Note: the PDK is modified. The flow below ran on ASAP7 with modified .lib files, in which the cells' delays, pin capacitances and power were randomly rescaled. The results are therefore not those of the original ASAP7. The other PDK files (.lef, .gds, wire RC) are unchanged.

===== config.mk =====
export PLATFORM = asap7
export DESIGN_NAME = pwm_ramp_controller_flat
export DESIGN_NICKNAME = d
export VERILOG_FILES = /design/src/rtl/pwm_ramp_controller_pkg.sv /design/src/rtl/pwm_ramp_controller_if.sv /design/src/rtl/pwm_ramp_controller_watchdog.sv /design/src/rtl/pwm_ramp_controller.sv /design/src/flat_wrapper.sv
export SDC_FILE = /design/constraint.sdc
export NUM_CORES = 1
export LEC_CHECK = 0
export BC_NLDM_LIB_FILES = /design/modified/asap7sc7p5t_AO_RVT_FF_nldm_211120.lib /design/modified/asap7sc7p5t_INVBUF_RVT_FF_nldm_220122.lib /design/modified/asap7sc7p5t_OA_RVT_FF_nldm_211120.lib /design/modified/asap7sc7p5t_SIMPLE_RVT_FF_nldm_211120.lib /design/modified/asap7sc7p5t_SEQ_RVT_FF_nldm_220123.lib
export BUFFER_PORTS_ARGS = -buffer_cell BUFx2_ASAP7_75t_R
export CAP_MARGIN = 20
export CELL_PAD_IN_SITES_DETAIL_PLACEMENT = 0
export CELL_PAD_IN_SITES_GLOBAL_PLACEMENT = 2
export CORE_MARGIN = 3
export CORE_UTILIZATION = 39
export CORNER = BC
export DETAILED_ROUTE_END_ITERATION = 8
export GPL_TIMING_DRIVEN = 0
export PLACE_DENSITY_LB_ADDON = 0.1
export RECOVER_POWER = 50
export SLEW_MARGIN = 20
export SYNTH_ARGS = -nofsm -noshare
export SYNTH_HDL_FRONTEND = slang
export SYNTH_SLANG_ARGS = --single-unit
export TNS_END_PERCENT = 100

===== constraint.sdc =====
# times in ps, capacitances in fF
create_clock -name clk -period 350 [get_ports clk]
set_clock_uncertainty 15 [all_clocks]
set_input_delay 70 -clock clk [delete_from_list [all_inputs] [get_ports clk]]
set_output_delay 70 -clock clk [all_outputs]
set_load 1 [all_outputs]

===== src/rtl/pwm_ramp_controller_pkg.sv =====
// Shared types and helpers for the PWM ramp controller slice.
// The state encoding is the one every PWM consumer reads off the state output.
package pwm_ramp_controller_pkg;

  typedef enum logic [1:0] {
    ST_IDLE = 2'd0,
    ST_RAMP = 2'd1,
    ST_HOLD = 2'd2,
    ST_STOP = 2'd3
  } ctrl_state_e;

  localparam int DEFAULT_RESOLUTION       = 8;
  localparam int DEFAULT_STEP             = 4;
  localparam int DEFAULT_STEP_PERIODS     = 1;
  localparam int DEFAULT_WATCHDOG_PERIODS = 64;

  // Bits needed to hold any value in 0..maxValue, never less than one.
  function automatic int counterWidth(input int maxValue);
    if (maxValue < 1) begin
      return 1;
    end
    return $clog2(maxValue + 1);
  endfunction

endpackage


===== src/rtl/pwm_ramp_controller_if.sv =====
// Command handshake between the vehicle control logic (master) and the ramp controller (slave).
interface pwm_ramp_controller_if #(
  parameter int RESOLUTION = 8
) ();

  logic                  cmd_valid;
  logic [RESOLUTION-1:0] cmd_duty;
  logic                  cmd_ready;

  modport master (
    output cmd_valid,
    output cmd_duty,
    input  cmd_ready
  );

  modport slave (
    input  cmd_valid,
    input  cmd_duty,
    output cmd_ready
  );

endinterface


===== src/rtl/pwm_ramp_controller_watchdog.sv =====
// Counts PWM period boundaries since the last kick and pulses expired_o on the boundary
// that brings the count to PERIODS; PERIODS=0 disables expiry entirely.
module pwm_period_watchdog
  import pwm_ramp_controller_pkg::*;
#(
  parameter int PERIODS = DEFAULT_WATCHDOG_PERIODS
) (
  input  logic clk,
  input  logic rst,
  input  logic kick_i,
  input  logic tick_i,
  output logic expired_o
);

  localparam bit ENABLED = (PERIODS > 0);
  localparam int LIMIT   = ENABLED ? PERIODS : 1;
  localparam int CW      = counterWidth(LIMIT);

  localparam logic [CW-1:0] COUNT_MAX  = CW'(LIMIT);
  localparam logic [CW-1:0] COUNT_LAST = CW'(LIMIT - 1);

  logic [CW-1:0] count_q, count_d;

  // The count parks at the limit so expiry fires exactly once until the next kick.
  always_comb begin
    count_d = count_q;
    if (kick_i) begin
      count_d = '0;
    end else if (tick_i && (count_q != COUNT_MAX)) begin
      count_d = count_q + CW'(1);
    end
  end

  always_ff @(posedge clk or posedge rst) begin
    if (rst) begin
      count_q <= '0;
    end else begin
      count_q <= count_d;
    end
  end

  assign expired_o = ENABLED && tick_i && !kick_i && (count_q == COUNT_LAST);

endmodule


===== src/rtl/pwm_ramp_controller.sv =====
// Sequences the duty command of one PWM: accepts targets, ramps toward them in bounded
// steps on PWM period boundaries, and handles emergency stop and command-silence watchdog.
module pwm_ramp_controller
  import pwm_ramp_controller_pkg::*;
#(
  parameter int RESOLUTION       = DEFAULT_RESOLUTION,
  parameter int STEP             = DEFAULT_STEP,
  parameter int STEP_PERIODS     = DEFAULT_STEP_PERIODS,
  parameter int WATCHDOG_PERIODS = DEFAULT_WATCHDOG_PERIODS
) (
  input  logic                  clk,
  input  logic                  rst,
  input  logic [RESOLUTION-1:0] pwm_counter_i,
  pwm_ramp_controller_if.slave  cmd_if,
  input  logic                  estop_i,
  output logic [RESOLUTION-1:0] pulse_width_control_o,
  output logic [1:0]            state_o,
  output logic                  at_target_o,
  output logic                  watchdog_expired_o
);

  localparam int DW = counterWidth(STEP_PERIODS - 1);

  localparam logic [DW-1:0]     DIV_LAST = DW'(STEP_PERIODS - 1);
  localparam logic [RESOLUTION:0] STEP_W = (RESOLUTION + 1)'(STEP);

  ctrl_state_e           state_q, state_d;
  logic [RESOLUTION-1:0] pwc_q, pwc_d;
  logic [RESOLUTION-1:0] target_q, target_d;
  logic                  expired_q, expired_d;
  logic [DW-1:0]         div_q, div_d;

  logic                  boundary;
  logic                  accept;
  logic                  kick;
  logic                  stepNow;
  logic                  wdTick;
  logic                  wdExpired;

  logic [RESOLUTION:0]   pwcWide;
  logic [RESOLUTION:0]   targetWide;
  logic [RESOLUTION:0]   distance;
  logic [RESOLUTION:0]   stepWide;
  logic [RESOLUTION:0]   nextWide;
  logic [RESOLUTION-1:0] steppedPwc;

  assign boundary         = (pwm_counter_i == {RESOLUTION{1'b1}});
  assign cmd_if.cmd_ready = !rst && (state_q != ST_STOP);
  assign accept           = cmd_if.cmd_valid && cmd_if.cmd_ready;
  assign kick             = accept && !estop_i;
  assign stepNow          = boundary && (div_q == DIV_LAST);
  assign wdTick           = boundary && !estop_i &&
                            ((state_q == ST_RAMP) || (state_q == ST_HOLD));

  pwm_period_watchdog #(
    .PERIODS (WATCHDOG_PERIODS)
  ) u_watchdog (
    .clk       (clk),
    .rst       (rst),
    .kick_i    (kick),
    .tick_i    (wdTick),
    .expired_o (wdExpired)
  );

  // One guard bit keeps the step from wrapping past full scale or below zero.
  always_comb begin
    pwcWide    = {1'b0, pwc_q};
    targetWide = {1'b0, target_q};
    distance   = (targetWide >= pwcWide) ? (targetWide - pwcWide) : (pwcWide - targetWide);
    stepWide   = (distance > STEP_W) ? STEP_W : distance;
    nextWide   = (targetWide >= pwcWide) ? (pwcWide + stepWide) : (pwcWide - stepWide);
    steppedPwc = nextWide[RESOLUTION] ? {RESOLUTION{1'b1}} : nextWide[RESOLUTION-1:0];
  end

  always_comb begin
    div_d = div_q;
    if (boundary) begin
      div_d = (div_q == DIV_LAST) ? '0 : (div_q + DW'(1));
    end
  end

  // Next-state: estop overrides everything, then a fresh command, then watchdog expiry.
  always_comb begin
    state_d   = state_q;
    pwc_d     = pwc_q;
    target_d  = target_q;
    expired_d = expired_q;
    if (estop_i) begin
      state_d  = ST_STOP;
      pwc_d    = '0;
      target_d = '0;
    end else begin
      if (kick) begin
        target_d  = cmd_if.cmd_duty;
        expired_d = 1'b0;
      end else if (wdExpired) begin
        target_d  = '0;
        expired_d = 1'b1;
      end
      case (state_q)
        ST_STOP: begin
          if (boundary) begin
            state_d = ST_IDLE;
          end
        end
        ST_RAMP: begin
          if (stepNow) begin
            pwc_d = steppedPwc;
            if (steppedPwc == target_d) begin
              state_d = (target_d == '0) ? ST_IDLE : ST_HOLD;
            end
          end
        end
        ST_IDLE, ST_HOLD: begin
          if (target_q != pwc_q) begin
            state_d = ST_RAMP;
          end
        end
        default: state_d = ST_IDLE;
      endcase
    end
  end

  always_ff @(posedge clk or posedge rst) begin
    if (rst) begin
      state_q   <= ST_IDLE;
      pwc_q     <= '0;
      target_q  <= '0;
      expired_q <= 1'b0;
      div_q     <= '0;
    end else begin
      state_q   <= state_d;
      pwc_q     <= pwc_d;
      target_q  <= target_d;
      expired_q <= expired_d;
      div_q     <= div_d;
    end
  end

  assign pulse_width_control_o = pwc_q;
  assign state_o               = state_q;
  assign at_target_o           = (pwc_q == target_q);
  assign watchdog_expired_o    = expired_q;

endmodule


===== src/flat_wrapper.sv =====
// flat-port wrapper written by rule: the top's interface ports become plain ports
module pwm_ramp_controller_flat import pwm_ramp_controller_pkg::*;
#(
  parameter int RESOLUTION       = DEFAULT_RESOLUTION,
  parameter int STEP             = DEFAULT_STEP,
  parameter int STEP_PERIODS     = DEFAULT_STEP_PERIODS,
  parameter int WATCHDOG_PERIODS = DEFAULT_WATCHDOG_PERIODS
)
  (clk, rst, pwm_counter_i, estop_i, pulse_width_control_o, state_o, at_target_o, watchdog_expired_o, cmd_if_cmd_valid, cmd_if_cmd_duty, cmd_if_cmd_ready);
  pwm_ramp_controller_if #(.RESOLUTION(RESOLUTION)) cmd_if_i ();
  input  logic clk;
  input  logic rst;
  input  logic [RESOLUTION-1:0] pwm_counter_i;
  input  logic estop_i;
  output logic [RESOLUTION-1:0] pulse_width_control_o;
  output logic [1:0] state_o;
  output logic at_target_o;
  output logic watchdog_expired_o;
  input wire logic [$bits(cmd_if_i.cmd_valid)-1:0] cmd_if_cmd_valid;
  input wire logic [$bits(cmd_if_i.cmd_duty)-1:0] cmd_if_cmd_duty;
  output wire logic [$bits(cmd_if_i.cmd_ready)-1:0] cmd_if_cmd_ready;
  assign cmd_if_i.cmd_valid = cmd_if_cmd_valid;
  assign cmd_if_i.cmd_duty = cmd_if_cmd_duty;
  assign cmd_if_cmd_ready = cmd_if_i.cmd_ready;
  pwm_ramp_controller #(.RESOLUTION(RESOLUTION), .STEP(STEP), .STEP_PERIODS(STEP_PERIODS), .WATCHDOG_PERIODS(WATCHDOG_PERIODS)) u_core (.clk(clk), .rst(rst), .pwm_counter_i(pwm_counter_i), .cmd_if(cmd_if_i), .estop_i(estop_i), .pulse_width_control_o(pulse_width_control_o), .state_o(state_o), .at_target_o(at_target_o), .watchdog_expired_o(watchdog_expired_o));
endmodule

===== asap7_excerpts/config.mk =====
# Excerpt of asap7/config.mk
# A value set with ?= is a default, which the design's own settings replace.
export DONT_USE_CELLS          = *x1p*_ASAP7* *xp*_ASAP7*
export DONT_USE_CELLS          += SDF* ICG*
export PLACE_DENSITY ?= 0.60
export MIN_ROUTING_LAYER       ?= M2
export MIN_CLK_ROUTING_LAYER   ?= M4
export MAX_ROUTING_LAYER       ?= M7

===== asap7_excerpts/tech.lef =====
# Excerpt of asap7/lef/asap7_tech_1x_201209.lef
LAYER M1
  TYPE ROUTING ;
  DIRECTION VERTICAL ;
  PITCH 0.036 ;
  WIDTH 0.018 ;
END M1
LAYER M2
  TYPE ROUTING ;
  DIRECTION HORIZONTAL ;
  WIDTH 0.018 ;
  PITCH 0.045 0.036 ;
END M2
LAYER M3
  TYPE ROUTING ;
  DIRECTION VERTICAL ;
  PITCH 0.036 ;
  WIDTH 0.018 ;
END M3
LAYER M4
  TYPE ROUTING ;
  DIRECTION HORIZONTAL ;
  PITCH 0.048 ;
  WIDTH 0.024 ;
END M4
LAYER M5
  TYPE ROUTING ;
  DIRECTION VERTICAL ;
  PITCH 0.048 ;
  WIDTH 0.024 ;
END M5
LAYER M6
  TYPE ROUTING ;
  DIRECTION HORIZONTAL ;
  PITCH 0.064 ;
  WIDTH 0.032 ;
END M6
LAYER M7
  TYPE ROUTING ;
  DIRECTION VERTICAL ;
  PITCH 0.064 ;
  WIDTH 0.032 ;
  TYPE ROUTING ;
  DIRECTION VERTICAL ;
END M7
# Excerpt of asap7/lef/asap7sc7p5t_28_R_1x_220121a.lef
SITE asap7sc7p5t
  CLASS CORE ;
  SIZE 0.054 BY 0.270 ;
END asap7sc7p5t

===== asap7_excerpts/setRC.tcl =====
# Excerpt of asap7/setRC.tcl
# kohm/um and fF/um, for estimates until the routed wires are extracted.
set_layer_rc -layer M2 -resistance 4.62311E-02 -capacitance 1.84542E-01
set_layer_rc -layer M3 -resistance 3.63251E-02 -capacitance 1.53955E-01
set_layer_rc -layer M4 -resistance 2.03083E-02 -capacitance 1.89434E-01
set_layer_rc -layer M5 -resistance 1.93005E-02 -capacitance 1.71593E-01
set_layer_rc -layer M6 -resistance 1.18619E-02 -capacitance 1.76146E-01
set_layer_rc -layer M7 -resistance 1.25311E-02 -capacitance 1.47030E-01
set_wire_rc -signal -resistance 3.23151E-02 -capacitance 1.73323E-01
set_wire_rc -clock -resistance 5.13971E-02 -capacitance 1.44549E-01

===== asap7_excerpts/modified/cells.lib =====
/* modified .lib (not the original values) */
/* Excerpt of the modified library that the flow read. It holds, for a selection of cell families,
   the type with the most instances after synthesis (run 1). It also covers part of the worst setup
   path after layout (run 1). Some of that path's arcs have their delay table, with only the index
   points near the path's slews and loads. Of an arc's conditions, only those that set its delay on
   the path are kept. The other tables are samples, cut to their first index points. All files have
   the units and conditions of the first. Other cells, attributes and tables are omitted. */
/* /design/modified/asap7sc7p5t_AO_RVT_FF_nldm_211120.lib (modified) */
library (asap7sc7p5t_AO_RVT_FF_nldm_211120) {
  delay_model : table_lookup;
  capacitive_load_unit (1,ff);
  leakage_power_unit : "1pW";
  time_unit : "1ps";
  voltage_unit : "1V";
  nom_voltage : 0.77;
  lu_table_template (delay_template_7x7_x1) {
    variable_1 : input_net_transition;
    variable_2 : total_output_net_capacitance;
  }
  cell (AO21x1_ASAP7_75t_R) {
    area : 0.08748;
    leakage_power () {
      value : 71.3531;
    }
    pin (Y) {
      direction : output;
      function : "(A1 * A2) + (B)";
    }
    pin (A1) {
      direction : input;
      capacitance : 0.613808;
    }
    pin (A2) {
      direction : input;
      capacitance : 0.627831;
    }
    pin (B) {
      direction : input;
      capacitance : 0.628118;
    }
  }
  cell (AO21x2_ASAP7_75t_R) {
    area : 0.10206;
    pin (Y) {
      direction : output;
      function : "(A1 * A2) + (B)";
      timing () {
        related_pin : "A2";
        timing_sense : positive_unate;
        timing_type : combinational;
        cell_rise (delay_template_7x7_x1) {
          index_1 ("5, 10");
          index_2 ("1.44, 2.88");
          values ( \
            "11.7548, 13.731", \
            "12.929, 14.8741" \
          );
        }
      }
    }
    pin (A1) {
      direction : input;
      capacitance : 0.613439;
    }
    pin (A2) {
      direction : input;
      capacitance : 0.629202;
    }
    pin (B) {
      direction : input;
      capacitance : 0.629453;
    }
  }
}
/* /design/modified/asap7sc7p5t_INVBUF_RVT_FF_nldm_220122.lib (modified) */
library (asap7sc7p5t_INVBUF_RVT_FF_nldm_211120) {
  lu_table_template (delay_template_7x7_x1) {
    variable_1 : input_net_transition;
    variable_2 : total_output_net_capacitance;
  }
  cell (BUFx2_ASAP7_75t_R) {
    area : 0.0729;
    leakage_power () {
      value : 106.114;
    }
    pin (Y) {
      direction : output;
      function : "A";
      timing () {
        related_pin : "A";
        timing_sense : positive_unate;
        timing_type : combinational;
        cell_fall (delay_template_7x7_x1) {
          index_1 ("5, 10, 20");
          index_2 ("2.88, 5.76, 11.52, 23.04");
          values ( \
            "11.236, 13.9831, 18.9814, 28.6716", \
            "12.4165, 15.1425, 20.1393, 29.8403", \
            "14.6732, 17.4012, 22.3675, 32.0632" \
          );
        }
      }
    }
    pin (A) {
      direction : input;
      capacitance : 0.525108;
    }
  }
  cell (INVx1_ASAP7_75t_R) {
    area : 0.04374;
    leakage_power () {
      value : 24.136;
    }
    pin (Y) {
      direction : output;
      function : "!A";
      timing () {
        related_pin : "A";
        timing_sense : negative_unate;
        timing_type : combinational;
        cell_rise (delay_template_7x7_x1) {
          index_1 ("10, 20, 40");
          index_2 ("0.72, 1.44, 2.88");
          values ( \
            "3.83558, 5.088, 7.30116", \
            "5.03808, 6.70167, 9.32309", \
            "6.71791, 8.924, 12.4356" \
          );
        }
      }
    }
    pin (A) {
      direction : input;
      capacitance : 0.55381;
    }
  }
}
/* /design/modified/asap7sc7p5t_OA_RVT_FF_nldm_211120.lib (modified) */
library (asap7sc7p5t_OA_RVT_FF_nldm_211120) {
  lu_table_template (delay_template_7x7_x1) {
    variable_1 : input_net_transition;
    variable_2 : total_output_net_capacitance;
  }
  cell (OA211x2_ASAP7_75t_R) {
    area : 0.11664;
    pin (Y) {
      direction : output;
      function : "(A1 * B * C) + (A2 * B * C)";
      timing () {
        related_pin : "B";
        timing_sense : positive_unate;
        timing_type : combinational;
        when : "(A1 * A2 * C)";
        cell_fall (delay_template_7x7_x1) {
          index_1 ("5, 10");
          index_2 ("1.44, 2.88");
          values ( \
            "20.7124, 23.0443", \
            "21.9951, 24.3244" \
          );
        }
      }
    }
    pin (A1) {
      direction : input;
      capacitance : 0.454579;
    }
    pin (A2) {
      direction : input;
      capacitance : 0.479152;
    }
    pin (B) {
      direction : input;
      capacitance : 0.367094;
    }
    pin (C) {
      direction : input;
      capacitance : 0.375699;
    }
  }
  cell (OA21x2_ASAP7_75t_R) {
    area : 0.10206;
    leakage_power () {
      value : 85.243;
    }
    pin (Y) {
      direction : output;
      function : "(A1 * B) + (A2 * B)";
    }
    pin (A1) {
      direction : input;
      capacitance : 0.51942;
    }
    pin (A2) {
      direction : input;
      capacitance : 0.544732;
    }
    pin (B) {
      direction : input;
      capacitance : 0.53451;
    }
  }
}
/* /design/modified/asap7sc7p5t_SIMPLE_RVT_FF_nldm_211120.lib (modified) */
library (asap7sc7p5t_SIMPLE_RVT_FF_nldm_250407) {
  lu_table_template (delay_template_7x7) {
    variable_1 : input_net_transition;
    variable_2 : total_output_net_capacitance;
  }
  power_lut_template (power_template_7x7) {
    variable_1 : input_transition_time;
    variable_2 : total_output_net_capacitance;
  }
  cell (AND2x2_ASAP7_75t_R) {
    area : 0.08748;
    cell_leakage_power : 71.2838;
    leakage_power () {
      value : 71.2838;
    }
    pin (Y) {
      direction : output;
      function : "(A * B)";
      timing () {
        related_pin : "A";
        timing_sense : positive_unate;
        timing_type : combinational;
        cell_rise (delay_template_7x7) {
          index_1 ("5, 10, 20");
          index_2 ("1.44, 2.88");
          values ( \
            "9.23567, 10.8171", \
            "9.85213, 11.432", \
            "10.9523, 12.5406" \
          );
        }
      }
    }
    pin (A) {
      direction : input;
      capacitance : 0.390214;
    }
    pin (B) {
      direction : input;
      capacitance : 0.398138;
    }
  }
  cell (FAx1_ASAP7_75t_R) {
    area : 0.20412;
    pin (CON) {
      direction : output;
      function : "(!A * !B) + (!A * !CI) + (!B * !CI)";
    }
    pin (SN) {
      direction : output;
      function : "(A * B * !CI) + (A * !B * CI) + (!A * B * CI) + (!A * !B * !CI)";
      timing () {
        related_pin : "CI";
        timing_sense : positive_unate;
        timing_type : combinational;
        when : "(!A * B)";
        cell_fall (delay_template_7x7) {
          index_1 ("5, 10, 20");
          index_2 ("0.72, 1.44, 2.88");
          values ( \
            "17.5884, 23.7078, 35.7793", \
            "18.5175, 24.6716, 36.7848", \
            "20.4525, 26.6693, 38.8321" \
          );
        }
      }
    }
    pin (A) {
      direction : input;
      capacitance : 1.85938;
    }
    pin (B) {
      direction : input;
      capacitance : 2.0402;
    }
    pin (CI) {
      direction : input;
      capacitance : 1.50267;
    }
  }
  cell (MAJx2_ASAP7_75t_R) {
    area : 0.13122;
    cell_leakage_power : 115.173;
    leakage_power () {
      value : 115.173;
    }
    pin (Y) {
      direction : output;
      function : "(A * B) + (A * C) + (B * C)";
    }
    pin (A) {
      direction : input;
      capacitance : 0.600681;
    }
    pin (B) {
      direction : input;
      capacitance : 1.13814;
    }
    pin (C) {
      direction : input;
      capacitance : 0.980125;
    }
  }
  cell (NAND2x1_ASAP7_75t_R) {
    area : 0.08748;
    cell_leakage_power : 58.4182;
    leakage_power () {
      value : 58.4182;
    }
    pin (Y) {
      direction : output;
      function : "(!A) + (!B)";
      internal_power () {
        related_pin : "B";
        rise_power (power_template_7x7) {
          index_1 ("5, 10, 20");
          index_2 ("0.72, 1.44");
          values ( \
            "0.290071, 0.317141", \
            "0.264562, 0.288048", \
            "0.255544, 0.269594" \
          );
        }
      }
    }
    pin (A) {
      direction : input;
      capacitance : 0.787655;
    }
    pin (B) {
      direction : input;
      capacitance : 0.788801;
    }
  }
  cell (NAND3x1_ASAP7_75t_R) {
    area : 0.16038;
    pin (Y) {
      direction : output;
      function : "(!A) + (!B) + (!C)";
      timing () {
        related_pin : "C";
        timing_sense : negative_unate;
        timing_type : combinational;
        cell_fall (delay_template_7x7) {
          index_1 ("5, 10, 20");
          index_2 ("1.44, 2.88, 5.76");
          values ( \
            "5.79074, 7.79317, 11.7659", \
            "6.40143, 8.41925, 12.4047", \
            "7.17297, 9.34766, 13.4324" \
          );
        }
      }
    }
    pin (A) {
      direction : input;
      capacitance : 1.0371;
    }
    pin (B) {
      direction : input;
      capacitance : 1.00883;
    }
    pin (C) {
      direction : input;
      capacitance : 0.973389;
    }
  }
  cell (NOR2x1_ASAP7_75t_R) {
    area : 0.08748;
    cell_leakage_power : 46.7904;
    leakage_power () {
      value : 46.7904;
    }
    pin (Y) {
      direction : output;
      function : "(!A * !B)";
      timing () {
        related_pin : "A";
        timing_sense : negative_unate;
        timing_type : combinational;
        cell_rise (delay_template_7x7) {
          index_1 ("5, 10, 20");
          index_2 ("0.72, 1.44");
          values ( \
            "4.73646, 6.05516", \
            "5.58723, 6.94802", \
            "6.68329, 8.30574" \
          );
        }
      }
    }
    pin (A) {
      direction : input;
      capacitance : 0.81708;
    }
    pin (B) {
      direction : input;
      capacitance : 0.828143;
    }
  }
  cell (OR3x1_ASAP7_75t_R) {
    area : 0.08748;
    cell_leakage_power : 82.2716;
    leakage_power () {
      value : 82.2716;
    }
    pin (Y) {
      direction : output;
      function : "(A) + (B) + (C)";
    }
    pin (A) {
      direction : input;
      capacitance : 0.555641;
    }
    pin (B) {
      direction : input;
      capacitance : 0.521209;
    }
    pin (C) {
      direction : input;
      capacitance : 0.549328;
    }
  }
  cell (OR5x1_ASAP7_75t_R) {
    area : 0.11664;
    pin (Y) {
      direction : output;
      function : "(A) + (B) + (C) + (D) + (E)";
      timing () {
        related_pin : "C";
        timing_sense : positive_unate;
        timing_type : combinational;
        cell_rise (delay_template_7x7) {
          index_1 ("5, 10");
          index_2 ("0.72, 1.44, 2.88, 5.76");
          values ( \
            "7.4797, 8.68757, 10.8747, 15.035", \
            "8.3308, 9.53807, 11.7269, 15.8901" \
          );
        }
      }
    }
    pin (A) {
      direction : input;
      capacitance : 0.482239;
    }
    pin (B) {
      direction : input;
      capacitance : 0.444106;
    }
    pin (C) {
      direction : input;
      capacitance : 0.442403;
    }
    pin (D) {
      direction : input;
      capacitance : 0.442748;
    }
    pin (E) {
      direction : input;
      capacitance : 0.477402;
    }
  }
  cell (TIEHIx1_ASAP7_75t_R) {
    area : 0.04374;
    cell_leakage_power : 1.03782;
    leakage_power () {
      value : 1.03782;
    }
    pin (H) {
      direction : output;
      function : "1";
    }
  }
  cell (XNOR2x2_ASAP7_75t_R) {
    area : 0.16038;
    cell_leakage_power : 194.5;
    leakage_power () {
      value : 194.5;
    }
    pin (Y) {
      direction : output;
      function : "(A * B) + (!A * !B)";
      timing () {
        related_pin : "A";
        timing_sense : negative_unate;
        timing_type : combinational;
        when : "!B";
        cell_fall (delay_template_7x7) {
          index_1 ("5, 10");
          index_2 ("1.44, 2.88");
          values ( \
            "12.4401, 13.755", \
            "13.1812, 14.4953" \
          );
        }
      }
      internal_power () {
        related_pin : "B";
        rise_power (power_template_7x7) {
          index_1 ("5, 10");
          index_2 ("1.44, 2.88");
          values ( \
            "1.35814, 1.37957", \
            "1.34516, 1.36531" \
          );
        }
      }
    }
    pin (A) {
      direction : input;
      capacitance : 0.833325;
    }
    pin (B) {
      direction : input;
      capacitance : 0.781042;
    }
  }
}
/* /design/modified/asap7sc7p5t_SEQ_RVT_FF_nldm_220123.lib (modified) */
library (asap7sc7p5t_SEQ_RVT_FF_nldm_220123) {
  lu_table_template (delay_template_7x7) {
    variable_1 : input_net_transition;
    variable_2 : total_output_net_capacitance;
  }
  power_lut_template (passive_power_template_7x1) {
    variable_1 : input_transition_time;
  }
  cell (DFFASRHQNx1_ASAP7_75t_R) {
    area : 0.37908;
    leakage_power () {
      value : 268.846;
    }
    pin (QN) {
      direction : output;
      function : "IQN";
      timing () {
        related_pin : "CLK";
        timing_sense : non_unate;
        timing_type : rising_edge;
        cell_fall (delay_template_7x7) {
          index_1 ("10, 20");
          index_2 ("2.88, 5.76");
          values ( \
            "25.5961, 30.7002", \
            "27.0825, 32.1869" \
          );
        }
      }
    }
    pin (CLK) {
      direction : input;
      capacitance : 0.342143;
      internal_power () {
        when : "(!D * !RESETN * !SETN * !QN)";
        rise_power (passive_power_template_7x1) {
          index_1 ("5, 10");
          values ( \
            "0.28098, 0.276914" \
          );
        }
      }
    }
    pin (D) {
      direction : input;
      capacitance : 0.423932;
    }
    pin (RESETN) {
      direction : input;
      capacitance : 0.545978;
    }
    pin (SETN) {
      direction : input;
      capacitance : 0.791833;
    }
    ff (IQN,IQNN) {
      clear : "!SETN";
      clocked_on : "CLK";
      next_state : "!D";
      preset : "!RESETN";
    }
  }
}

Results with the modified .lib:
Cells and area after synthesis (run 1), for the excerpt's cell types
{"lib_cell": "NAND2x1", "n": 29, "total_area_um2": 2.537}
{"lib_cell": "DFFASRHQNx1", "n": 26, "total_area_um2": 9.856}
{"lib_cell": "AO21x1", "n": 24, "total_area_um2": 2.100}
{"lib_cell": "XNOR2x2", "n": 23, "total_area_um2": 3.689}
{"lib_cell": "OA21x2", "n": 20, "total_area_um2": 2.041}
{"lib_cell": "INVx1", "n": 20, "total_area_um2": 0.875}
{"lib_cell": "AND2x2", "n": 16, "total_area_um2": 1.400}
{"lib_cell": "NOR2x1", "n": 14, "total_area_um2": 1.225}
{"lib_cell": "OR3x1", "n": 13, "total_area_um2": 1.137}
{"lib_cell": "BUFx2", "n": 8, "total_area_um2": 0.583}
{"lib_cell": "OA211x2", "n": 5, "total_area_um2": 0.583}
{"lib_cell": "NAND3x1", "n": 4, "total_area_um2": 0.642}
{"lib_cell": "MAJx2", "n": 4, "total_area_um2": 0.525}
{"lib_cell": "AO21x2", "n": 4, "total_area_um2": 0.408}
{"lib_cell": "OR5x1", "n": 3, "total_area_um2": 0.350}
{"lib_cell": "FAx1", "n": 1, "total_area_um2": 0.204}
{"lib_cell": "TIEHIx1", "n": 1, "total_area_um2": 0.044}
{"lib_cell": "other types (29)", "n": 103, "total_area_um2": 12.480}
{"lib_cell": "all cells", "n": 318, "total_area_um2": 40.678}

Cell delays on the worst setup path of the routed design (run 1)
Extracted parasitics: loads include the wires, and delays are computed at the effective capacitance, not at the whole load.
{"block": "layout_path_start", "kind": "flip-flop to flip-flop", "launch_clock_arrival_ps": 24.5}
{"lib_cell": "DFFASRHQNx1", "pins": "CLK->QN", "edges": "rise->fall", "wire_delay_in_ps": 0.0, "input_transition_ps": 18.7, "output_load_fF": 3.51, "cell_delay_ps": 27.9, "t_out_ps": 52.4}
{"lib_cell": "BUFx2", "pins": "A->Y", "edges": "fall->fall", "wire_delay_in_ps": 0.2, "input_transition_ps": 16.4, "output_load_fF": 8.52, "cell_delay_ps": 18.2, "t_out_ps": 70.8}
{"lib_cell": "NAND2x1", "pins": "A->Y", "edges": "fall->rise", "wire_delay_in_ps": 1.5, "input_transition_ps": 19.4, "output_load_fF": 3.37, "cell_delay_ps": 13.7, "t_out_ps": 86.1}
{"lib_cell": "AO221x1", "pins": "A2->Y", "edges": "rise->rise", "wire_delay_in_ps": 0.5, "input_transition_ps": 19.0, "output_load_fF": 2.50, "cell_delay_ps": 21.9, "t_out_ps": 108.5}
{"lib_cell": "AND2x4", "pins": "A->Y", "edges": "rise->rise", "wire_delay_in_ps": 0.2, "input_transition_ps": 15.7, "output_load_fF": 5.24, "cell_delay_ps": 11.0, "t_out_ps": 119.7}
{"lib_cell": "AND2x2", "pins": "A->Y", "edges": "rise->rise", "wire_delay_in_ps": 0.5, "input_transition_ps": 8.3, "output_load_fF": 2.54, "cell_delay_ps": 10.8, "t_out_ps": 131.0}
{"lib_cell": "INVx2", "pins": "A->Y", "edges": "rise->fall", "wire_delay_in_ps": 0.1, "input_transition_ps": 7.5, "output_load_fF": 8.59, "cell_delay_ps": 6.9, "t_out_ps": 138.0}
{"lib_cell": "AO221x1", "pins": "B1->Y", "edges": "fall->fall", "wire_delay_in_ps": 0.5, "input_transition_ps": 14.8, "output_load_fF": 2.52, "cell_delay_ps": 21.0, "t_out_ps": 159.6}
{"lib_cell": "AO21x1", "pins": "A2->Y", "edges": "fall->fall", "wire_delay_in_ps": 0.5, "input_transition_ps": 14.3, "output_load_fF": 1.28, "cell_delay_ps": 13.8, "t_out_ps": 173.8}
{"lib_cell": "AOI21x1", "pins": "B->Y", "edges": "fall->rise", "wire_delay_in_ps": 0.1, "input_transition_ps": 7.8, "output_load_fF": 1.14, "cell_delay_ps": 7.4, "t_out_ps": 181.3}
{"lib_cell": "NAND3x1", "pins": "C->Y", "edges": "rise->fall", "wire_delay_in_ps": 0.1, "input_transition_ps": 9.6, "output_load_fF": 4.48, "cell_delay_ps": 9.9, "t_out_ps": 191.3}
{"lib_cell": "MAJx2", "pins": "C->Y", "edges": "fall->fall", "wire_delay_in_ps": 1.6, "input_transition_ps": 18.7, "output_load_fF": 1.63, "cell_delay_ps": 15.6, "t_out_ps": 208.4}
{"lib_cell": "FAx1", "pins": "CI->SN", "edges": "fall->fall", "wire_delay_in_ps": 0.1, "input_transition_ps": 6.4, "output_load_fF": 0.68, "cell_delay_ps": 17.5, "t_out_ps": 226.0}
{"lib_cell": "INVx1", "pins": "A->Y", "edges": "fall->rise", "wire_delay_in_ps": 0.1, "input_transition_ps": 13.3, "output_load_fF": 2.06, "cell_delay_ps": 6.6, "t_out_ps": 232.6}
{"lib_cell": "XNOR2x2", "pins": "A->Y", "edges": "rise->fall", "wire_delay_in_ps": 0.1, "input_transition_ps": 9.2, "output_load_fF": 0.48, "cell_delay_ps": 12.2, "t_out_ps": 244.9}
{"lib_cell": "OA211x2", "pins": "B->Y", "edges": "fall->fall", "wire_delay_in_ps": 0.1, "input_transition_ps": 3.1, "output_load_fF": 1.12, "cell_delay_ps": 19.7, "t_out_ps": 264.7}
{"lib_cell": "NAND2x1", "pins": "B->Y", "edges": "fall->rise", "wire_delay_in_ps": 0.1, "input_transition_ps": 8.3, "output_load_fF": 0.49, "cell_delay_ps": 4.6, "t_out_ps": 269.4}
{"lib_cell": "OR5x1", "pins": "C->Y", "edges": "rise->rise", "wire_delay_in_ps": 0.0, "input_transition_ps": 5.6, "output_load_fF": 1.65, "cell_delay_ps": 9.0, "t_out_ps": 278.4}
{"lib_cell": "AO31x2", "pins": "B->Y", "edges": "rise->rise", "wire_delay_in_ps": 0.3, "input_transition_ps": 7.6, "output_load_fF": 2.34, "cell_delay_ps": 15.3, "t_out_ps": 294.1}
{"lib_cell": "AO21x1", "pins": "A2->Y", "edges": "rise->rise", "wire_delay_in_ps": 0.4, "input_transition_ps": 10.0, "output_load_fF": 0.71, "cell_delay_ps": 10.7, "t_out_ps": 305.2}
{"lib_cell": "AO21x2", "pins": "A2->Y", "edges": "rise->rise", "wire_delay_in_ps": 0.0, "input_transition_ps": 6.2, "output_load_fF": 0.57, "cell_delay_ps": 10.8, "t_out_ps": 316.1}
{"block": "layout_capture", "t_arrival_ps": 316.1, "required_ps": 354.2, "slack_ps": 38.1}

Results with the modified .lib:
==> flow_summary.json, run 1 <==
{
  "synth_cell_type_count": 46,
  "synthAdderAreaFrac_pct": 1.79,
  "cts_resized": 0,
  "status": "finished, final reports clean",
  "rsz0062_at_grt": "false",
  "grt_pass1_vias": 2777,
  "globalplace.congestion": 0.532,
  "antenna_cells": 0,
  "num-fill-cells": 534,
  "io_pins": 33,
  "p_per_area_mw_per_mm2": 3930,
  "cp_max_fo": 10,
  "layout-drive-gt1-share_pct": 40.1,
  "finalSetupViolCount": 0,
  "cap_violations": 0,
  "placementRows": 36,
  "worstSetupPathType": "reg -> reg",
  "whs_ps": 6.28,
  "viasPerCell": 6.91,
  "ys_warn_count": 1,
  "synth_compound_area_share_pct": 26.6,
  "cts_hold_buffers": 0,
  "dpl_cell_area_um2": 46.2,
  "syn-cell-area_um2": 40.7,
  "routedWlPerCell_um": 2.12,
  "worstPathArrival_ps": 316,
  "fin_crit_sh_pct": 89.1,
  "tightestPinTransition_ps": 83.1,
  "drc": 0,
  "min_path_type": "reg -> reg",
  "final_area_um2": 46.6,
  "wl_um": 954,
  "layout_common_cells": "BUFx2 (44), NAND2x1 (29), DFFASRHQNx1 (26), TIEHIx1 (26), AO21x1 (24)",
  "clk_pin_slew_ps": 21,
  "r2r_cells": 20,
  "grt_usage_pct": 4.27,
  "finalHoldViolations": 0,
  "yosys.area_share.simple_pct": 29.1,
  "initialDrtViolationCount": 60,
  "ys_ff_latch": 26,
  "synthFlopType": "DFFASRHQNx1",
  "slew_viol_final": 0,
  "grt_pass1_wl_um": 1480,
  "critPathLaunchType": "flip-flop",
  "p_leak_uw": 0.0326,
  "avgSynthCellArea_um2": 0.128,
  "holdPathStages": 1,
  "final.setup.tns_ps": 0,
  "min_period_ps": 312,
  "cts_tree": "built",
  "dr.pass1.iters": 2,
  "max-vdd-ir-drop_mv": 2.04,
  "grt_max_degree": 28,
  "io_buffers": 32,
  "core_area_um2": 98.7,
  "fmax_ghz": 3.21,
  "antenna_left": 0,
  "cts.sinks": 26,
  "clk_latency_ps": 26,
  "layout_commonest_cell": "BUFx2",
  "ctsHtreeMaxLevel": 1,
  "routed-via-count": 3118,
  "relSlewSlack_pct": 74.0,
  "synth_xor_area_share_pct": 11.1,
  "synthArstFlopShare_pct": 100,
  "required_ps": 354,
  "hpwl_um": 787,
  "initial_core_util_pct": 41.2,
  "root_buffer": "BUFx2",
  "post-cts-setup-buffer-count": 0,
  "dieArea_um2": 263,
  "grt_overflow_total": 0,
  "die_h_um": 16.2,
  "clk_path_buf_depth": 2,
  "crit_path_end_kind": "flip-flop",
  "cts_inserted_buffers": 3,
  "synth-seq-area-share_pct": 24.2,
  "synth_comb_area_leader": "simple AND/OR/NAND/NOR gates",
  "final_nets": 401,
  "dieWidth_um": 16.2,
  "syn-instance-count": 318,
  "syn_to_final_growth_pct": 14.6
}
==> worst paths after layout <==
path | start | to | slack (ps)
max | u_core.pulse_width_control_o[4] | u_core.state_o[0] | 38
min | u_core.watchdog_expired_o | u_core.watchdog_expired_o | 6
max reg2reg | u_core.pulse_width_control_o[4] | u_core.state_o[0] | 38
min reg2reg | u_core.watchdog_expired_o | u_core.watchdog_expired_o | 6
max in group asynchronous | rst | u_core.pulse_width_control_o[1] | 254
min in group asynchronous | rst | u_core.u_watchdog.count_q[4] | 46
==> area by class of cell <==
class                      count  area (um2)  share of cell area [%]
sequential                    26        9.86                    21.1
tie                           26        1.14                    2.44
clock buffer                   4       0.452                   0.970
multi-input combinational    248        27.9                    59.8
buffer                        15        1.47                    3.16
tap                           72        2.10                    4.50
inverter                      28        1.37                    2.94
timing repair buffer          32        2.33                    5.00
==> cell usage after synthesis, types with 9 or more instances <==
cell type | number | share of area, %
AND2x2 | 16 | 3.4
AND3x1 | 14 | 3.0
AND4x1 | 9 | 2.3
AO21x1 | 24 | 5.2
DFFASRHQNx1 | 26 | 24
INVx1 | 20 | 2.2
NAND2x1 | 29 | 6.2
NOR2x1 | 14 | 3.0
OA21x2 | 20 | 5.0
OAI21x1 | 10 | 2.9
OR3x1 | 13 | 2.8
XNOR2x2 | 23 | 9.1
==> critical path, stage by stage, from the launching register on <==
cell and delay, ps:
DFFASRHQNx1 28, BUFx2 18, NAND2x1 14, AO221x1 22, AND2x4 11, AND2x2 11, INVx2 7, AO221x1 21
AO21x1 14, AOI21x1 7, NAND3x1 10, MAJx2 16, FAx1 17, INVx1 7, XNOR2x2 12, OA211x2 20
NAND2x1 5, OR5x1 9, AO31x2 15, AO21x1 11, AO21x2 11
==> per-layer routing <==
layer  global-route usage (%)  up-vias  routed length, um
M5                      0.918        0                 27
M6                          0        0                  0
M4                       2.06       15                 95
M1                          -     1217                  -
M3                       7.71      135                424
M7                          0        -                  0
M2                       10.1     1751                408
==> logic make-up after synthesis <==
| group | count (synthesis) |
|---|---|
| DFF | 26 |
| AOI/OAI and AO/OA | 92 |
| buffers and inverters | 43 |
| and+or+nand+nor | 123 |
| other | 1 |
| xor gates and xnor gates | 28 |
| adders and majority gates | 5 |
==> stage by stage <==
step | power, uW | util, % | worst slack (ps) | cells
after CTS | 184 | 47.3 | 39.2 | 451
after global routing | 190 | 47.2 | 25.2 | 451
after detailed placement | 108 | 46.8 | 29.4 | 447
after global placement | 108 | 46.8 | 31.2 | 447
final | 183 | 47.2 | 38.1 | 451
after floorplan | 97.1 | - | 63.6 | 343
==> sequential cells by signal (all words and copies together) (netlist names) <==
name / cells
u_core.pulse_width_control_o: 8
u_core.target_q: 8
u_core.u_watchdog.count_q: 7
u_core.state_o: 2
u_core.watchdog_expired_o: 1
==> power breakdown <==
group | switching, uW | total, uW | internal [uW]
Sequential | 4.54 | 71.3 | 66.7
Combinational | 14.4 | 35.0 | 20.6
Clock | 28.8 | 77.0 | 48.2
Note: power is estimated with default switching activity, not from simulation.
==> run 2: changes to the inputs <==
--- a/config.mk
+++ b/config.mk
@@ -8,14 +8,11 @@
 export BC_NLDM_LIB_FILES = /design/modified/asap7sc7p5t_AO_RVT_FF_nldm_211120.lib /design/modified/asap7sc7p5t_INVBUF_RVT_FF_nldm_220122.lib /design/modified/asap7sc7p5t_OA_RVT_FF_nldm_211120.lib /design/modified/asap7sc7p5t_SIMPLE_RVT_FF_nldm_211120.lib /design/modified/asap7sc7p5t_SEQ_RVT_FF_nldm_220123.lib
 export BUFFER_PORTS_ARGS = -buffer_cell BUFx2_ASAP7_75t_R
 export CAP_MARGIN = 20
-export CELL_PAD_IN_SITES_DETAIL_PLACEMENT = 0
-export CELL_PAD_IN_SITES_GLOBAL_PLACEMENT = 2
 export CORE_MARGIN = 3
-export CORE_UTILIZATION = 39
+export CORE_UTILIZATION = 42
 export CORNER = BC
 export DETAILED_ROUTE_END_ITERATION = 8
 export GPL_TIMING_DRIVEN = 0
-export PLACE_DENSITY_LB_ADDON = 0.1
 export RECOVER_POWER = 50
 export SLEW_MARGIN = 20
 export SYNTH_ARGS = -nofsm -noshare
Results with the modified .lib:
==> run 2 against run 1 <==
Non-clock buffer count stayed put. Critical path depth unchanged. Via count fell by 0.64%. Count of clock-buffer cells in the layout is the same. Hold slack better by 0.26 ps. Clock power barely moved. Register-to-register slack worse by 2 ps. Flip-flop and latch count stayed put. Die area down 4.5%. Cell count shrank 0.44%.
==> flow_summary.json, run 2 (synthesis gave the netlist of run 1 again) <==
{
  "status": "finished, final reports clean",
  "final.setup.tns_ps": 0,
  "cts_hold_buffers": 0,
  "core_area_um2": 92.4,
  "max-vdd-ir-drop_mv": 1.90,
  "critPathLaunchType": "flip-flop",
  "antenna_cells": 0,
  "layout-drive-gt1-share_pct": 40.1,
  "finalHoldViolations": 0,
  "dieArea_um2": 251,
  "die_h_um": 15.8,
  "ctsHtreeMaxLevel": 1,
  "cts_inserted_buffers": 3,
  "dr.pass1.iters": 4,
  "clk_path_buf_depth": 2,
  "cts_resized": 0,
  "cts_tree": "built",
  "relSlewSlack_pct": 75.3,
  "min_period_ps": 313,
  "dpl_cell_area_um2": 46.1,
  "io_pins": 33,
  "layout_common_cells": "BUFx2 (44), NAND2x1 (29), DFFASRHQNx1 (26), TIEHIx1 (26), AO21x1 (24)",
  "grt_pass1_wl_um": 1440,
  "io_buffers": 32,
  "fin_crit_sh_pct": 89.5,
  "p_leak_uw": 0.0325,
  "root_buffer": "BUFx2",
  "tightestPinTransition_ps": 79.2,
  "final_nets": 401,
  "viasPerCell": 6.90,
  "p_per_area_mw_per_mm2": 3940,
  "grt_usage_pct": 4.37,
  "dieWidth_um": 15.8,
  "worstSetupPathType": "reg -> reg",
  "clk_pin_slew_ps": 21,
  "cts.sinks": 26,
  "routedWlPerCell_um": 2.04,
  "crit_path_end_kind": "flip-flop",
  "slew_viol_final": 0,
  "initialDrtViolationCount": 81,
  "grt_overflow_total": 0,
  "finalSetupViolCount": 0,
  "globalplace.congestion": 0.534,
  "worstPathArrival_ps": 316,
  "num-fill-cells": 552,
  "wl_um": 918,
  "post-cts-setup-buffer-count": 0,
  "clk_latency_ps": 26,
  "initial_core_util_pct": 44.0,
  "placementRows": 35,
  "grt_pass1_vias": 2835,
  "hpwl_um": 772,
  "cap_violations": 0,
  "required_ps": 353,
  "layout_commonest_cell": "BUFx2",
  "min_path_type": "reg -> reg",
  "grt_max_degree": 28,
  "final_area_um2": 46.5,
  "cp_max_fo": 8,
  "routed-via-count": 3098,
  "drc": 0,
  "rsz0062_at_grt": "false",
  "antenna_left": 0,
  "syn_to_final_growth_pct": 14.3,
  "fmax_ghz": 3.19
}
[run 2: cell types whose count changed in the layout (fill, tap and decap cells not counted)]
cell / change
BUFx3: +1
BUFx6f: -1
[run 2: final cells by class]
cell class | count | area, um2 | share of cell area (%)
multi-input cells | 248 | 27.9 | 60.0
flip-flops and latches | 26 | 9.86 | 21.2
repair buffers | 32 | 2.33 | 5.02
well taps | 70 | 2.04 | 4.39
plain buffers | 15 | 1.41 | 3.04
inverters | 28 | 1.37 | 2.95
tie cells | 26 | 1.14 | 2.45
clock buffers | 4 | 0.452 | 0.972
[run 2: path summary, 6_finish.rpt]
kind / from / slack (ps) / cells past startpoint / endpoint
worst max-delay path: u_core.pulse_width_control_o[0] / 37 / 20 / u_core.state_o[0]
worst min-delay path: u_core.watchdog_expired_o / 7 / 1 / u_core.watchdog_expired_o
worst max register to register: u_core.pulse_width_control_o[0] / 37 / 20 / u_core.state_o[0]
worst min register to register: u_core.watchdog_expired_o / 7 / 1 / u_core.watchdog_expired_o
max in group asynchronous: rst / 254 / 2 / u_core.pulse_width_control_o[5]
min in group asynchronous: rst / 48 / 2 / u_core.target_q[1]
[run 2: worst max-delay path, cell delays in order (launching register included)]
cell and delay [ps]:
DFFASRHQNx1 30, INVx1 8, AO21x2 17, AO21x2 18, AO21x2 18, AND2x2 12
INVx2 8, AO221x1 20, AO21x1 13, AOI21x1 5, NAND3x1 15, MAJx2 14
FAx1 17, INVx1 7, XNOR2x2 12, OA211x2 20, NAND2x1 5, OR5x1 9
AO31x2 15, AO21x1 11, AO21x2 11
[run 2: stage by stage]
step                      utilization (%)  setup WS, ps  power, uW  hold slack, ps  cells
after global routing                 50.3          27.5        189            7.80    449
after global placement               50.0          31.1        108            6.29    445
after detailed placement             50.0          30.2        108            6.46    445
after floorplan                         -          63.6       97.1            5.39    343
final                                50.3          36.6        183            6.54    449
after CTS                            50.4          40.8        184            6.54    449
[run 2: per-layer routing]
| layer | vias up | global-route usage, % | wire, um |
|---|---|---|---|
| M5 | 0 | 1.52 | 50 |
| M6 | 0 | 0 | 0 |
| M3 | 116 | 8.29 | 429 |
| M7 | - | 0 | 0 |
| M1 | 1216 | - | - |
| M2 | 1736 | 10.0 | 368 |
| M4 | 30 | 1.37 | 70 |
[run 2: where the power goes]
group,switching [uW],internal [uW]
clock,29.1,48.3
combinational,14.3,20.6
sequential,4.34,66.7
==> run 3: changes to the inputs <==
--- a/config.mk
+++ b/config.mk
@@ -9,11 +9,12 @@
 export BUFFER_PORTS_ARGS = -buffer_cell BUFx2_ASAP7_75t_R
 export CAP_MARGIN = 20
 export CORE_MARGIN = 3
-export CORE_UTILIZATION = 42
+export CORE_UTILIZATION = 36
 export CORNER = BC
 export DETAILED_ROUTE_END_ITERATION = 8
 export GPL_TIMING_DRIVEN = 0
 export RECOVER_POWER = 50
+export SKIP_LAST_GASP = 1
 export SLEW_MARGIN = 20
 export SYNTH_ARGS = -nofsm -noshare
 export SYNTH_HDL_FRONTEND = slang
Results with the modified .lib:
==> run 3 against run 2 <==
Count of clock-buffer cells in the layout is the same. Register-to-register slack is essentially flat. Clock power shrank 25%. Design area grew 0.13%. Worst setup slack is essentially flat. Die area grew 10%. Via count grew 1.5%. Largest power group is now sequential cells. Critical path depth is the same. First-iteration DRC count grew 28%. Combinational power is essentially flat. Flip-flop and latch count is the same.
==> flow_summary.json, run 3 (synthesis gave the netlist of run 1 again) <==
{
  "status": "finished, final reports clean",
  "final_nets": 401,
  "viasPerCell": 6.91,
  "grt_pass1_vias": 2872,
  "max-vdd-ir-drop_mv": 1.55,
  "dieArea_um2": 277,
  "post-place-cells": 451,
  "cpMostUsedCell": "AO21x2",
  "cts_resized": 0,
  "min_path_type": "reg -> reg",
  "final.setup.tns_ps": 0,
  "routed-via-count": 3146,
  "fmax_ghz": 3.19,
  "slew_viol_final": 0,
  "reg2reg_slack_ps": 37,
  "cap_violations": 0,
  "p_leak_uw": 0.0323,
  "dieWidth_um": 16.6,
  "finalHoldViolations": 0,
  "rsz0062_at_grt": "false",
  "min_period_ps": 313,
  "tightestPinTransition_ps": 79.2,
  "layout-drive-gt1-share_pct": 40.1,
  "globalplace.congestion": 0.539,
  "clk_pin_slew_ps": 19,
  "p_int_uw": 119,
  "netSwitchingFraction_pct": 27.7,
  "path_cells": "INVx1, AO21x2, AO21x2, AO21x2, AND2x2, INVx2, AO221x1, AO21x1, AOI21x1, NAND3x1, MAJx2, FAx1, INVx1, XNOR2x2, OA211x2, NAND2x1, OR5x1, AO31x2, AO21x1, AO21x2",
  "p_per_area_mw_per_mm2": 3530,
  "crit_path_end_kind": "flip-flop",
  "hpwl_um": 766,
  "core_area_um2": 109,
  "critPathLaunchType": "flip-flop",
  "die_h_um": 16.6,
  "cts_tree": "built",
  "p_seq_share_pct": 43.3,
  "cts.sinks": 26,
  "io_buffers": 32,
  "grt_overflow_total": 0,
  "dr.pass1.iters": 4,
  "p_sw_uw": 45.5,
  "syn_to_final_growth_pct": 14.4,
  "layout_commonest_cell": "BUFx2",
  "drc": 0,
  "finalSetupViolCount": 0,
  "worstPathArrival_ps": 316,
  "critPathSlowestCell": "DFFASRHQNx1",
  "root_buffer": "BUFx2",
  "num-fill-cells": 582,
  "cts_hold_buffers": 0,
  "cp_max_fo": 8,
  "grt_max_degree": 28,
  "layout_common_cells": "BUFx2 (44), NAND2x1 (29), DFFASRHQNx1 (26), TIEHIx1 (26), AO21x1 (24)",
  "placementRows": 38,
  "wl_um": 925,
  "initial_core_util_pct": 37.5,
  "clk_latency_ps": 25,
  "critPathMaxStageDelay_ps": 30,
  "io_pins": 33,
  "worstSetupPathType": "reg -> reg",
  "antenna_cells": 0,
  "initialDrtViolationCount": 104,
  "grt_usage_pct": 3.90,
  "power_frac_comb_pct": 21.3,
  "fin_crit_sh_pct": 89.5,
  "routedWlPerCell_um": 2.03,
  "clk_path_buf_depth": 2,
  "antenna_left": 0,
  "p_clk_share_pct": 35.4,
  "required_ps": 352,
  "fin_cells": 455,
  "relSlewSlack_pct": 75.2,
  "cts_inserted_buffers": 3,
  "ctsHtreeMaxLevel": 1,
  "post-cts-setup-buffer-count": 0,
  "grt_pass1_wl_um": 1460
}
-- run 3: critical path, delay by kind of cell (launching register included) --
kind / cells / cell delay (ps)
compound gates: 10 / 148
simple gates: 4 / 40
fa+ha+maj: 2 / 31
flops: 1 / 30
buf+inv: 3 / 23
xor+xnor: 1 / 12
-- run 3: path summary, 6_finish.rpt --
path	start	endpoint	cells past startpoint
hold reg to reg	u_core.watchdog_expired_o	u_core.watchdog_expired_o	1
min in group asynchronous	rst	u_core.target_q[0]	2
hold / removal	u_core.watchdog_expired_o	u_core.watchdog_expired_o	1
setup reg to reg	u_core.pulse_width_control_o[0]	u_core.state_o[0]	20
setup / recovery	u_core.pulse_width_control_o[0]	u_core.state_o[0]	20
max in group asynchronous	rst	u_core.state_o[0]	2
-- run 3: final cells by class --
cell class	instances	area [um2]	area share, %
inverters	28	1.37	2.94
well taps	76	2.22	4.76
flip-flops and latches	26	9.86	21.2
repair buffers	32	2.33	5.01
plain buffers	15	1.41	3.04
clock buffers	4	0.335	0.720
multi-input cells	248	27.9	59.9
tie cells	26	1.14	2.44
-- run 3: per-layer routing --
metal | global-route usage, % | wire length, um
M6 | 0 | 0
M4 | 1.21 | 79
M5 | 1.18 | 33
M2 | 8.64 | 361
M7 | 0 | 0
M3 | 7.81 | 450
-- run 3: metrics by stage --
stage	util, %	power, uW	worst slack, ps	hold slack, ps	area (um2)
final	42.9	164	36.6	6.64	46.6
after global routing	42.9	171	29.8	7.97	46.6
after CTS	43.0	166	41.1	6.92	46.7
after detailed placement	42.7	108	30.3	6.84	46.3
after global placement	42.7	108	30.4	6.48	46.3
after floorplan	-	97.1	63.6	5.39	41.8
-- run 3: power groups by stage --
stage          combinational [uW]  clock [uW]  sequential (uW)
2_1_floorplan                24.6           0             72.5
3_3_place_gp                 35.0           0             73.0
3_5_place_dp                 35.0           0             73.1
4_1_cts                      35.1        59.8             71.2
5_1_grt                      36.9        62.3             71.5
6_report                     35.0        58.2             71.2
